===== src/rtl/npu_pkg.sv =====
// Shared NPU types and default widths for the DSP slice pool and its clients.
// No logic here: typedefs, default sizes and a small index helper only.
// Used by every block that talks to the shared multiplier slices.
package npu_pkg;

  // Default slice geometry; blocks may override through their own parameters.
  localparam int OP_W  = 18;
  localparam int P_W   = 37;
  localparam int N_DSP = 5;

  typedef logic [OP_W-1:0] dsp_operand_t;
  typedef logic [P_W-1:0]  dsp_product_t;

  // Pool ownership phases: nobody owns, someone owns, one dead cycle between owners.
  typedef enum logic [1:0] {
    IDLE    = 2'd0,
    OWN     = 2'd1,
    HANDOFF = 2'd2
  } arb_state_e;

  // Increment an index and wrap it at n (n need not be a power of two).
  function automatic int wrap_inc(input int v, input int n);
    return (v + 1 >= n) ? 0 : v + 1;
  endfunction

endpackage


===== src/rtl/dsp_pool_arbiter_rr_pick.sv =====
// Round-robin priority picker: first set request at or after the pointer wins.
// Latency: purely combinational, zero cycles.
// Backpressure: none; the caller decides when to act on the pick.
module rr_pick #(
  parameter int N  = 4,
  parameter int IW = (N > 1) ? $clog2(N) : 1
) (
  input  logic [N-1:0]  req_i,
  input  logic [IW-1:0] ptr_i,
  output logic [N-1:0]  gnt_o,
  output logic [IW-1:0] idx_o,
  output logic          any_o
);

  logic [IW-1:0] cand;

  // Walk the request vector starting at the pointer, wrapping modulo N; keep the first hit.
  always_comb begin
    gnt_o = '0;
    idx_o = '0;
    any_o = 1'b0;
    cand  = '0;
    for (int i = 0; i < N; i++) begin
      cand = IW'((int'(ptr_i) + i) % N);
      if (!any_o && req_i[cand]) begin
        any_o       = 1'b1;
        idx_o       = cand;
        gnt_o[cand] = 1'b1;
      end
    end
  end

endmodule


===== src/rtl/dsp_pool_arbiter.sv =====
// Shares one pool of multiplier slices between engines with round-robin burst ownership.
// Latency: grant 1 cycle after req; operands registered 1 cycle; response DSP_LAT after that.
// Backpressure: non-owners are ignored; an unlocked owner is preempted after MAX_HOLD cycles.
module dsp_pool_arbiter #(
  parameter int N_REQ    = 4,
  parameter int N_DSP    = npu_pkg::N_DSP,
  parameter int OP_W     = npu_pkg::OP_W,
  parameter int P_W      = npu_pkg::P_W,
  parameter int DSP_LAT  = 1,
  parameter int MAX_HOLD = 64
) (
  input  logic                                    clk,
  input  logic                                    rst_n,
  input  logic [N_REQ-1:0]                        req_i,
  input  logic [N_REQ-1:0]                        lock_i,
  input  logic [N_REQ-1:0]                        req_ce_i,
  input  logic [N_REQ-1:0][N_DSP-1:0][OP_W-1:0]   req_a_i,
  input  logic [N_REQ-1:0][N_DSP-1:0][OP_W-1:0]   req_b_i,
  output logic [N_REQ-1:0]                        gnt_o,
  output logic [N_DSP-1:0][OP_W-1:0]              dsp_a0_o,
  output logic [N_DSP-1:0][OP_W-1:0]              dsp_b0_o,
  output logic                                    dsp_ce_o,
  input  logic [N_DSP-1:0][P_W-1:0]               dsp_out_i,
  output logic [N_DSP-1:0][P_W-1:0]               rsp_data_o,
  output logic [N_REQ-1:0]                        rsp_valid_o,
  output logic                                    preempted_o
);

  import npu_pkg::*;

  localparam int IDW = (N_REQ > 1) ? $clog2(N_REQ) : 1;
  localparam int HW  = $clog2(MAX_HOLD + 1);

  // Ownership state
  arb_state_e                  state_q, state_d;
  logic [N_REQ-1:0]            gnt_q, gnt_d;
  logic [IDW-1:0]              owner_q, owner_d;
  logic [IDW-1:0]              rr_ptr_q, rr_ptr_d;
  logic [HW-1:0]               hold_q, hold_d;

  // Registered slice inputs
  logic [N_DSP-1:0][OP_W-1:0]  dsp_a_q, dsp_a_d;
  logic [N_DSP-1:0][OP_W-1:0]  dsp_b_q, dsp_b_d;
  logic                        dsp_ce_q, dsp_ce_d;

  // Result tags: one stage per cycle between issue and product arrival
  logic [DSP_LAT:0]            tag_vld_q;
  logic [DSP_LAT:0][IDW-1:0]   tag_id_q;

  // Picker and owner-derived conditions
  logic [N_REQ-1:0]            pick_gnt;
  logic [IDW-1:0]              pick_idx;
  logic                        pick_any;
  logic [IDW-1:0]              owner_nxt;
  logic                        owner_req;
  logic                        owner_lock;
  logic                        others_req;
  logic                        hold_full;
  logic                        preempt_cond;
  logic                        leave_own;
  logic                        issue;

  rr_pick #(
    .N  (N_REQ),
    .IW (IDW)
  ) u_rr_pick (
    .req_i (req_i),
    .ptr_i (rr_ptr_q),
    .gnt_o (pick_gnt),
    .idx_o (pick_idx),
    .any_o (pick_any)
  );

  // gnt_q is one-hot on owner_q exactly while in OWN, so it doubles as the ownership qualifier.
  assign owner_nxt    = IDW'(wrap_inc(int'(owner_q), N_REQ));
  assign owner_req    = req_i[owner_q];
  assign owner_lock   = lock_i[owner_q];
  assign others_req   = |(req_i & ~gnt_q);
  assign hold_full    = (hold_q == HW'(MAX_HOLD));
  // An owner that is already letting go this cycle is not counted as preempted.
  assign preempt_cond = owner_req && hold_full && !owner_lock && others_req;
  assign leave_own    = (state_q == OWN) && (!owner_req || preempt_cond);
  assign issue        = gnt_q[owner_q] & req_ce_i[owner_q];

  // State register: ownership, pointer, hold counter and registered slice inputs.
  always_ff @(posedge clk or negedge rst_n) begin
    if (!rst_n) begin
      state_q  <= IDLE;
      gnt_q    <= '0;
      owner_q  <= '0;
      rr_ptr_q <= '0;
      hold_q   <= '0;
      dsp_a_q  <= '0;
      dsp_b_q  <= '0;
      dsp_ce_q <= 1'b0;
    end else begin
      state_q  <= state_d;
      gnt_q    <= gnt_d;
      owner_q  <= owner_d;
      rr_ptr_q <= rr_ptr_d;
      hold_q   <= hold_d;
      dsp_a_q  <= dsp_a_d;
      dsp_b_q  <= dsp_b_d;
      dsp_ce_q <= dsp_ce_d;
    end
  end

  // Next-state: arbitrate from IDLE/HANDOFF, hold or release ownership in OWN.
  always_comb begin
    state_d  = state_q;
    gnt_d    = gnt_q;
    owner_d  = owner_q;
    rr_ptr_d = rr_ptr_q;
    hold_d   = hold_q;
    case (state_q)
      IDLE, HANDOFF: begin
        // The dead handoff cycle arbitrates exactly like IDLE, with the advanced pointer.
        if (pick_any) begin
          state_d = OWN;
          gnt_d   = pick_gnt;
          owner_d = pick_idx;
          hold_d  = '0;
        end else begin
          state_d = IDLE;
          gnt_d   = '0;
        end
      end
      OWN: begin
        if (!hold_full) begin
          hold_d = hold_q + 1'b1;
        end
        if (leave_own) begin
          state_d  = HANDOFF;
          gnt_d    = '0;
          rr_ptr_d = owner_nxt;
        end
      end
      default: begin
        state_d = IDLE;
        gnt_d   = '0;
      end
    endcase
  end

  // Outputs: the owner's operands reach the slices only while in OWN; preemption pulse.
  always_comb begin
    dsp_a_d     = '0;
    dsp_b_d     = '0;
    dsp_ce_d    = 1'b0;
    preempted_o = 1'b0;
    if (state_q == OWN) begin
      dsp_a_d     = req_a_i[owner_q];
      dsp_b_d     = req_b_i[owner_q];
      dsp_ce_d    = req_ce_i[owner_q];
      preempted_o = preempt_cond;
    end
  end

  // Tag pipeline: remembers who issued each operand set so late products find their owner.
  always_ff @(posedge clk or negedge rst_n) begin
    if (!rst_n) begin
      tag_vld_q <= '0;
      tag_id_q  <= '0;
    end else begin
      tag_vld_q[0] <= issue;
      tag_id_q[0]  <= owner_q;
      for (int k = 1; k <= DSP_LAT; k++) begin
        tag_vld_q[k] <= tag_vld_q[k-1];
        tag_id_q[k]  <= tag_id_q[k-1];
      end
    end
  end

  // Response steering: decode the oldest tag into a per-requester valid.
  always_comb begin
    rsp_valid_o = '0;
    if (tag_vld_q[DSP_LAT]) begin
      rsp_valid_o[tag_id_q[DSP_LAT]] = 1'b1;
    end
  end

  assign rsp_data_o = dsp_out_i;
  assign gnt_o      = gnt_q;
  assign dsp_a0_o   = dsp_a_q;
  assign dsp_b0_o   = dsp_b_q;
  assign dsp_ce_o   = dsp_ce_q;

endmodule

===== config.mk =====
export PLATFORM = asap7
export DESIGN_NAME = dsp_pool_arbiter
export DESIGN_NICKNAME = d
export VERILOG_FILES = /design/src/rtl/npu_pkg.sv /design/src/rtl/dsp_pool_arbiter_rr_pick.sv /design/src/rtl/dsp_pool_arbiter.sv
export SDC_FILE = /design/constraint.sdc
export NUM_CORES = 1
export LEC_CHECK = 0
export ABC_AREA = 1
export BUFFER_PORTS_ARGS = -buffer_cell BUFx4_ASAP7_75t_R
export CORE_AREA = 1 1 43.7 43.9
export CORNER = TC
export CTS_BUF_LIST = BUFx8_ASAP7_75t_R
export CTS_CLUSTER_DIAMETER = 15
export DETAILED_ROUTE_END_ITERATION = 10
export DIE_AREA = 0 0 44.7 44.9
export PLACE_DENSITY_LB_ADDON = 0.2
export SKIP_LAST_GASP = 1
export SLEW_MARGIN = 20
export SYNTH_ARGS = -nofsm -noshare
export SYNTH_HDL_FRONTEND = slang
export SYNTH_HIERARCHICAL = 1
export SYNTH_MINIMUM_KEEP_SIZE = 0
export SYNTH_SLANG_ARGS = --single-unit

===== constraint.sdc =====
# times in ps, capacitances in fF
create_clock -name clk -period 580 [get_ports clk]
set_input_delay 116 -clock clk [delete_from_list [all_inputs] [get_ports clk]]
set_output_delay 116 -clock clk [all_outputs]
set_load 1 [all_outputs]

==> impl_metrics.env, run 1 <==
export IMPL_status="finished, final reports clean"
export IMPL_clock_skew_final_ps=5.97
export IMPL_yosysUniqueCellTypes=33
export IMPL_drc=0
export IMPL_power_frac_comb_pct=66.4
export IMPL_cts_resized=0
export IMPL_clk_latency_ps=89
export IMPL_r2r_slack_ps=123
export IMPL_rr_startpoint="rr_ptr_q[0]"
export IMPL_ioPinCount=1294
export IMPL_start_util_pct=11.3
export IMPL_nets=3406
export IMPL_die_x_microns=44.7
export IMPL_leakagePower_nw=258
export IMPL_totalPowerFinal_mw=3.20
export IMPL_place_congestion=0.559
export IMPL_drtIter0Drc=299
export IMPL_place_detailed_hpwl_microns=10000
export IMPL_switching_share_pct=37.7
export IMPL_arrival_ps=400
export IMPL_period_needed_ps=516
export IMPL_n_antenna_cell=0
export IMPL_place_port_buffers=923
export IMPL_rsz0062_at_grt="false"
export IMPL_setup_tns_ps=0
export IMPL_syn_area_per_cell_sq_um=0.128
export IMPL_slew_headroom_pct=32.9
export IMPL_p_sw_mw=1.21
export IMPL_crit_type="reg -> out"
export IMPL_power_density_nw_per_um2=10300
export IMPL_synth_area_sq_um=206
export IMPL_final_max_slew_viol_count=0
export IMPL_clkTransAtPathRegs_ps=14
export IMPL_clockBufferDepth=3
export IMPL_overflow=0
export IMPL_ir_drop_mv=3.85
export IMPL_drive_gt1_share_pct=62.8
export IMPL_drt_wirelength_per_cell_microns=4.32
export IMPL_grt_pass1_wl_microns=16000
export IMPL_maxCapViolations=0
export IMPL_cts_tree="done"
export IMPL_ctsHoldBuffers=0
export IMPL_synth_top_area_share_pct=37.6
export IMPL_yosysSeqAreaShare_pct=37.6
export IMPL_die_area_sq_um=2010
export IMPL_rows=158
export IMPL_hold_class="in -> async"
export IMPL_worstPathRequired_ps=464
export IMPL_yosysWarnings=33
export IMPL_htreeDepth=2
export IMPL_p_int_mw=1.99
export IMPL_syn_instance_count=1602
export IMPL_drtPass1Iterations=4
export IMPL_tightest_slew_ps=215
export IMPL_start_kind="register"
export IMPL_vias_per_cell=6.77
export IMPL_final_cell_mix="BUFx4, OA21x2, INVx1"
export IMPL_synthTopCellsByArea="DFFASRHQNx1, OA21x2, AO22x1, BUFx2, INVx1"
export IMPL_routed_wl_microns=12500
export IMPL_final_common_cell="BUFx4"
export IMPL_drtAntennaViolNets=0
export IMPL_post_synth_top_area_cell="DFFASRHQNx1"
export IMPL_synth_ff_type="DFFASRHQNx1"
export IMPL_dr_total_vias=19675
export IMPL_finalCritPeriodShare_pct=88.9
export IMPL_r2r_end="hold_q[3]"
export IMPL_core_sq_um=1820
export IMPL_power_frac_seq_pct=20.0
export IMPL_synthArstFlopShare_pct=100
export IMPL_numCtsBuffers=34
export IMPL_root_buffer="BUFx8"
export IMPL_synth_seq_cells=204
export IMPL_grtUsageTotal_pct=7.16
export IMPL_critPathCaptureType="output port"
export IMPL_finalHoldViolCount=0
export IMPL_finalSetupViolations=0
export IMPL_cts_sinks=204
export IMPL_grt_pass1_vias=18583
export IMPL_max_freq_mhz=1940
export IMPL_ff2ff_path_depth=13
export IMPL_postCtsSetupBuffers=0
export IMPL_area_delta_synth_final_pct=51.3
export IMPL_path_max_fanout=43
export IMPL_die_h_microns=44.9
export IMPL_p_clk_share_pct=13.6
export IMPL_grt_max_degree=102
## routing by layer
| layer | wire length, microns | part of all wire [%] | track usage, % |
|---|---|---|---|
| M5 | 1590 | 13 | 4.98 |
| M2 | 4620 | 37 | 14.7 |
| M3 | 4210 | 34 | 10.3 |
| M4 | 1650 | 13 | 4.76 |
| M7 | 4 | 0.032 | 0 |
| M6 | 457 | 3.6 | 2.57 |
## synthesized netlist by cell type (4+ instances only)
cell type    instances
AO22x1             182
BUFx2              305
INVx1              205
NAND2x2              4
INVx2                4
NOR2x1              28
NAND2x1             39
AND3x1               7
NOR2x2               5
DFFASRHQNx1        204
OA21x2             546
AND2x2               7
OAI21x1             15
NAND3x1             13
AO21x1               5
AOI21x1             11
## state kept, by name (all words and copies together), names as in the netlist
| name | count |
|---|---|
| dsp_a0_o | 90 |
| dsp_b0_o | 90 |
| hold_q | 7 |
| gnt_o | 4 |
| tag_id_q | 4 |
| owner_q | 2 |
| rr_ptr_q | 2 |
| state_q | 2 |
| tag_vld_q | 2 |
| dsp_ce_o | 1 |
## worst max path at each step
stage / startpoint / slack (ps) / to / cells past startpoint
6_report: owner_q[0] / 64 / preempted_o / 7
4_1_cts: owner_q[0] / 34 / preempted_o / 7
3_5_place_dp: req_i[0] / 111 / hold_q[3] / 14
3_3_place_gp: req_i[0] / 105 / hold_q[3] / 14
5_1_grt: owner_q[0] / 33 / preempted_o / 7
2_1_floorplan: req_i[0] / 183 / hold_q[3] / 13
## metrics by stage
step                      setup WS, ps  area, sq um  hold WS (ps)  utilization (%)  cells
after floorplan                    183          215          46.6                -   1805
after global placement             105          301          46.9             16.5   2841
after detailed placement           111          301          47.5             16.5   2842
after CTS                         33.8          309          15.3             17.0   2900
after global routing              32.9          311          14.7             17.1   2905
final                             64.4          311          24.6             17.1   2905
## logic make-up (layout without fill, tap and decap cells)
kind of cell | count (synthesis) | in the layout | share of synthesized area [%]
compound gates | 763 | 763 | 40.7
xor+xnor | 5 | 5 | 0.404
flops | 204 | 204 | 37.6
buf+inv | 521 | 1225 | 15.9
simple gates | 108 | 108 | 5.42
other cells | 1 | 204 | 0.0213
## layout make-up
| class | instances | area (sq um) |
|---|---|---|
| Tie cell | 204 | 8.92 |
| Inverter | 211 | 9.48 |
| Fill cell | 7708 | 1510 |
| Clock inverter | 16 | 0.787 |
| Timing Repair Buffer | 956 | 100 |
| Multi-Input combinational cell | 876 | 95.8 |
| Sequential cell | 204 | 77.3 |
| Clock buffer | 42 | 7.35 |
| Tap cell | 396 | 11.5 |
## critical path: stages, from the launching register on
cell and delay [ps]:
DFFASRHQNx1 87, INVx8 34, NOR2x2 73, NAND2x1 21
NAND2x1 20, NOR2x1 16, AND2x2 24, BUFx4 27
## power by group through the flow
stage / clock network, mW / registers [mW] / logic [mW]
2_1_floorplan: 0 / 0.627 / 1.53
3_3_place_gp: 0 / 0.650 / 2.13
3_5_place_dp: 0 / 0.649 / 2.14
4_1_cts: 0.452 / 0.642 / 2.14
5_1_grt: 0.473 / 0.648 / 2.26
6_report: 0.435 / 0.640 / 2.13
Power figures use the tool's default switching activity.
==> run 2: changes to the inputs <==
--- a/config.mk
+++ b/config.mk
@@ -5,15 +5,16 @@
 export SDC_FILE = /design/constraint.sdc
 export NUM_CORES = 1
 export LEC_CHECK = 0
-export ABC_AREA = 1
+export ABC_AREA = 0
 export BUFFER_PORTS_ARGS = -buffer_cell BUFx4_ASAP7_75t_R
-export CORE_AREA = 1 1 43.7 43.9
+export CORE_AREA = 1 1 42.8 43
 export CORNER = TC
 export CTS_BUF_LIST = BUFx8_ASAP7_75t_R
 export CTS_CLUSTER_DIAMETER = 15
 export DETAILED_ROUTE_END_ITERATION = 10
-export DIE_AREA = 0 0 44.7 44.9
+export DIE_AREA = 0 0 43.8 44
 export PLACE_DENSITY_LB_ADDON = 0.2
+export REMOVE_ABC_BUFFERS = 1
 export SKIP_LAST_GASP = 1
 export SLEW_MARGIN = 20
 export SYNTH_ARGS = -nofsm -noshare
==> run 2 against run 1 <==
  * Non-clock buffer count rose by 2
  * First-iteration DRC count rose by 22%
  * Clock-buffer cell count up 4
==> impl_metrics.env, run 2 <==
export IMPL_status="finished, final reports clean"
export IMPL_clkTransAtPathRegs_ps=14
export IMPL_overflow=0
export IMPL_finalHoldViolCount=0
export IMPL_r2r_slack_ps=123
export IMPL_hold_class="in -> async"
export IMPL_cts_resized=0
export IMPL_crit_chain="BUFx6f -> OA211x2 -> OA211x2 -> AND3x1 -> BUFx4"
export IMPL_synth_seq_cells=204
export IMPL_drtPass1Iterations=4
export IMPL_drtAntennaViolNets=0
export IMPL_crit_buf_inv=2
export IMPL_final_common_cell="BUFx4"
export IMPL_max_freq_mhz=2010
export IMPL_ir_drop_mv=3.15
export IMPL_final_core_util_pct=18.7
export IMPL_numCtsBuffers=37
export IMPL_core_sq_um=1750
export IMPL_design_area_sq_um=327
export IMPL_start_util_pct=12.7
export IMPL_rows=155
export IMPL_tightest_slew_ps=215
export IMPL_maxCapViolations=0
export IMPL_clockBufferDepth=3
export IMPL_placed_area_sq_um=316
export IMPL_vias_per_cell=6.59
export IMPL_worstPathRequired_ps=464
export IMPL_routed_wl_microns=18700
export IMPL_yosysWarnings=33
export IMPL_slew_headroom_pct=32.9
export IMPL_htreeDepth=2
export IMPL_place_detailed_hpwl_microns=16200
export IMPL_crit_type="reg -> out"
export IMPL_place_congestion=0.769
export IMPL_totalPowerFinal_mw=3.26
export IMPL_yosysSeqAreaShare_pct=34.8
export IMPL_clock_skew_final_ps=4.10
export IMPL_drtIter0Drc=364
export IMPL_die_area_sq_um=1930
export IMPL_finalSetupViolations=0
export IMPL_yosysUniqueCellTypes=36
export IMPL_rsz0062_at_grt="false"
export IMPL_critPathCaptureType="output port"
export IMPL_area_delta_synth_final_pct=47.2
export IMPL_die_h_microns=44
export IMPL_drc=0
export IMPL_root_buffer="BUFx8"
export IMPL_synth_top_cells_by_count="AO21x1, AND2x2, BUFx2"
export IMPL_syn_instance_count=1929
export IMPL_grt_pass1_wl_microns=22600
export IMPL_cts_sinks=204
export IMPL_syn_area_per_cell_sq_um=0.115
export IMPL_path_max_fanout=83
export IMPL_finalCritPeriodShare_pct=85.6
export IMPL_r2r_end="dsp_a0_o[63]"
export IMPL_place_ws_ps=149
export IMPL_postCtsSetupBuffers=0
export IMPL_synth_area_sq_um=222
export IMPL_final_cell_mix="BUFx4, AO21x1, AND2x2"
export IMPL_arrival_ps=380
export IMPL_grt_max_degree=102
export IMPL_synth_most_common_cell="AO21x1"
export IMPL_multi_input_area_sq_um=111
export IMPL_place_port_buffers=923
export IMPL_cp_slowest_stage_delay_ps=74
export IMPL_setup_ws_ps=83.5
export IMPL_cpMaxStageDelayCell="DFFASRHQNx1"
export IMPL_ctsHoldBuffers=0
export IMPL_ioPinCount=1294
export IMPL_critPathTopFamily="compound AO/OA/AOI/OAI gates"
export IMPL_final_max_slew_viol_count=0
export IMPL_synth_ff_type="DFFASRHQNx1"
export IMPL_synthTopCellsByArea="DFFASRHQNx1, AO21x1, AND2x2, BUFx2, OA211x2"
export IMPL_cts_tree="done"
export IMPL_clk_latency_ps=88
export IMPL_nFillCells=7711
export IMPL_regArea_sq_um=77.3
export IMPL_period_needed_ps=496
export IMPL_dr_total_vias=21133
export IMPL_whs_ps=20.0
export IMPL_synthArstFlopShare_pct=100
export IMPL_drive_gt1_share_pct=62.9
export IMPL_n_antenna_cell=0
export IMPL_power_density_nw_per_um2=9950
export IMPL_ff2ff_path_depth=7
export IMPL_crit_path_frequent_cell="OA211x2"
export IMPL_die_x_microns=43.8
export IMPL_rr_startpoint="owner_q[0]"
export IMPL_nets=3717
export IMPL_post_synth_top_area_cell="DFFASRHQNx1"
export IMPL_leakagePower_nw=278
export IMPL_start_kind="register"
export IMPL_grtUsageTotal_pct=11.2
export IMPL_synth_top_area_share_pct=34.8
export IMPL_grt_pass1_vias=19736
export IMPL_drt_wirelength_per_cell_microns=5.83
-- run 2: stage by stage --
step	cells	setup TNS [ps]
after global placement	3140	0
after global routing	3209	0
after floorplan	1801	-297504
after CTS	3203	0
after detailed placement	3141	0
final	3209	0
-- run 2: area by class of cell --
| cell class | instances | share of cell area [%] |
|---|---|---|
| Tap cell | 388 | 3.46 |
| Clock buffer | 46 | 2.46 |
| Inverter | 210 | 2.88 |
| Clock inverter | 16 | 0.290 |
| Tie cell | 204 | 2.73 |
| Sequential cell | 204 | 23.6 |
| Timing Repair Buffer | 958 | 30.7 |
| Multi-Input combinational cell | 1183 | 33.8 |
-- run 2: worst max path at each step --
stage / start / to / slack (ps) / cells after the start
after floorplan: owner_q[0] / preempted_o / -1631 / 5
after global placement: req_i[0] / preempted_o / 151 / 6
after detailed placement: req_i[0] / preempted_o / 149 / 6
after CTS: owner_q[1] / preempted_o / 65 / 5
after global routing: owner_q[1] / preempted_o / 59 / 5
final: owner_q[1] / preempted_o / 84 / 5
-- run 2: power by group --
part | switching (mW) | internal (mW) | total (mW)
registers | 0.0667 | 0.600 | 0.667
clock network | 0.199 | 0.274 | 0.474
logic | 0.905 | 1.21 | 2.12
total | 1.17 | 2.08 | 3.26
-- run 2: logic make-up (layout without fill, tap and decap cells) --
| kind of cell | count (synthesis) | in the layout | share of synthesized area (%) |
|---|---|---|---|
| other | 1 | 204 | 0.0197 |
| AOI/OAI and AO/OA | 594 | 594 | 26.2 |
| xor gates and xnor gates | 2 | 2 | 0.144 |
| and+or+nand+nor | 587 | 587 | 23.4 |
| DFF | 204 | 204 | 34.8 |
| buffers and inverters | 541 | 1230 | 15.4 |
-- run 2: metal layers --
metal	GRT usage (%)	wire, microns
M2	13.6	4070
M3	11.0	4270
M4	22.0	6660
M5	9.41	2730
M6	5.60	961
M7	0.0427	9
==> run 3: changes to the inputs <==
--- a/config.mk
+++ b/config.mk
@@ -5,14 +5,14 @@
 export SDC_FILE = /design/constraint.sdc
 export NUM_CORES = 1
 export LEC_CHECK = 0
-export ABC_AREA = 0
+export ABC_AREA = 1
 export BUFFER_PORTS_ARGS = -buffer_cell BUFx4_ASAP7_75t_R
-export CORE_AREA = 1 1 42.8 43
+export CORE_AREA = 1 1 43.7 43.9
 export CORNER = TC
 export CTS_BUF_LIST = BUFx8_ASAP7_75t_R
 export CTS_CLUSTER_DIAMETER = 15
 export DETAILED_ROUTE_END_ITERATION = 10
-export DIE_AREA = 0 0 43.8 44
+export DIE_AREA = 0 0 44.7 44.9
 export PLACE_DENSITY_LB_ADDON = 0.2
 export REMOVE_ABC_BUFFERS = 1
 export SKIP_LAST_GASP = 1
==> run 3 against run 2 <==
  * Register-to-register slack better by 11 ps
  * Critical endpoint unchanged
  * Final cell count down 9.3%
  * Largest power group unchanged
  * Final area down 5.1%
==> impl_metrics.env, run 3 (synthesized netlist as in run 1, its figures left out) <==
export IMPL_status="finished, final reports clean"
export IMPL_clk_latency_ps=85
export IMPL_worstPathRequired_ps=464
export IMPL_cts_tree="done"
export IMPL_path_max_fanout=37
export IMPL_rsz0062_at_grt="false"
export IMPL_numCtsBuffers=35
export IMPL_clkTransAtPathRegs_ps=13
export IMPL_die_x_microns=44.7
export IMPL_final_common_cell="BUFx4"
export IMPL_drc=0
export IMPL_clock_skew_final_ps=3.72
export IMPL_final_cell_mix="BUFx4, OA21x2, INVx1"
export IMPL_totalPowerFinal_mw=3.16
export IMPL_drtAntennaViolNets=0
export IMPL_ctsHoldBuffers=0
export IMPL_dp_cells=2847
export IMPL_overflow=0
export IMPL_cts_resized=0
export IMPL_design_area_sq_um=311
export IMPL_finalCritPeriodShare_pct=86.1
export IMPL_clockBufferDepth=3
export IMPL_placed_area_sq_um=302
export IMPL_final_max_slew_viol_count=0
export IMPL_place_detailed_hpwl_microns=15500
export IMPL_slew_headroom_pct=21.2
export IMPL_final_core_util_pct=17.1
export IMPL_place_ws_ps=119
export IMPL_htreeDepth=2
export IMPL_drt_wirelength_per_cell_microns=6.15
export IMPL_hold_class="in -> async"
export IMPL_die_area_sq_um=2010
export IMPL_power_density_nw_per_um2=10200
export IMPL_routed_wl_microns=17900
export IMPL_area_delta_synth_final_pct=51.0
export IMPL_grt_max_degree=87
export IMPL_maxCapViolations=0
export IMPL_setup_ws_ps=80.8
export IMPL_grt_pass1_wl_microns=21500
export IMPL_vias_per_cell=6.74
export IMPL_start_util_pct=11.3
export IMPL_core_sq_um=1820
export IMPL_ir_drop_mv=3.40
export IMPL_grtUsageTotal_pct=10.3
export IMPL_drtIter0Drc=281
export IMPL_place_port_buffers=923
export IMPL_postCtsSetupBuffers=0
export IMPL_max_freq_mhz=2000
export IMPL_dr_total_vias=19634
export IMPL_die_h_microns=44.9
export IMPL_crit_type="reg -> out"
export IMPL_place_congestion=0.743
export IMPL_cts_sinks=204
export IMPL_rows=158
export IMPL_grt_pass1_vias=18162
export IMPL_nets=3410
export IMPL_root_buffer="BUFx8"
export IMPL_finalHoldViolCount=0
export IMPL_tightest_slew_ps=252
export IMPL_critPathCaptureType="output port"
export IMPL_leakagePower_nw=256
export IMPL_arrival_ps=383
export IMPL_start_kind="register"
export IMPL_period_needed_ps=499
export IMPL_finalSetupViolations=0
export IMPL_drtPass1Iterations=4
export IMPL_n_antenna_cell=0
export IMPL_drive_gt1_share_pct=62.6
export IMPL_ioPinCount=1294
export IMPL_instances_no_fill=2911
==> run 3: changes by cell type in the layout (fill, tap and decap cells not counted), sizes merged, moves of 32 or more <==
cell and change:
OA21 +537, AO21 -372, AND2 -361, OA211 -191
OR2 -184, AO22 +180, NAND2 +32
==> run 3: report_power, final <==
group | internal, mW | switching, mW | total (mW)
logic | 1.15 | 0.946 | 2.10
registers | 0.576 | 0.0636 | 0.640
clock network | 0.234 | 0.186 | 0.420
==> run 3: final cells by class <==
type	instances	area, sq um
clock buffers	39	6.82
clock inverters	22	1.06
fillers	7747	1510
inverters	211	9.46
multi-input cells	876	95.8
flip-flops and latches	204	77.3
well taps	396	11.5
tie cells	204	8.92
repair buffers	959	99.8
==> run 3: per-layer routing <==
layer	track usage (%)	wire length, microns
M2	13.1	4120
M3	9.47	3820
M4	19.2	6060
M5	8.19	2530
M6	7.32	1350
M7	0	6
==> run 3: critical path: stages, from the launching register on <==
cell and delay [ps]:
DFFASRHQNx1 81, BUFx3 50, NAND2x1 38, AOI21x1 23, NOR2x1 19, NOR2x1 18
AND2x2 25, BUFx4 26
==> run 3: final timing paths <==
check | from | endpoint | slack (ps) | cells after the start
setup reg to reg | owner_q[0] | dsp_b0_o[60] | 135 | 6
setup / recovery | owner_q[0] | preempted_o | 81 | 7
max in group asynchronous | rst_n | dsp_a0_o[79] | 403 | 2
min in group clk | tag_vld_q[0] | tag_vld_q[1] | 47 | 1
hold reg to reg | tag_vld_q[0] | tag_vld_q[1] | 47 | 1
hold / removal | rst_n | dsp_a0_o[57] | 36 | 1
==> run 3: metrics by stage <==
| step | hold WS, ps | setup TNS [ps] |
|---|---|---|
| 2_1_floorplan | 46.6 | -135531 |
| 4_1_cts | 26.9 | 0 |
| 3_5_place_dp | 47.4 | 0 |
| 5_1_grt | 25.1 | 0 |
| 6_report | 36.1 | 0 |
| 3_3_place_gp | 47.5 | 0 |
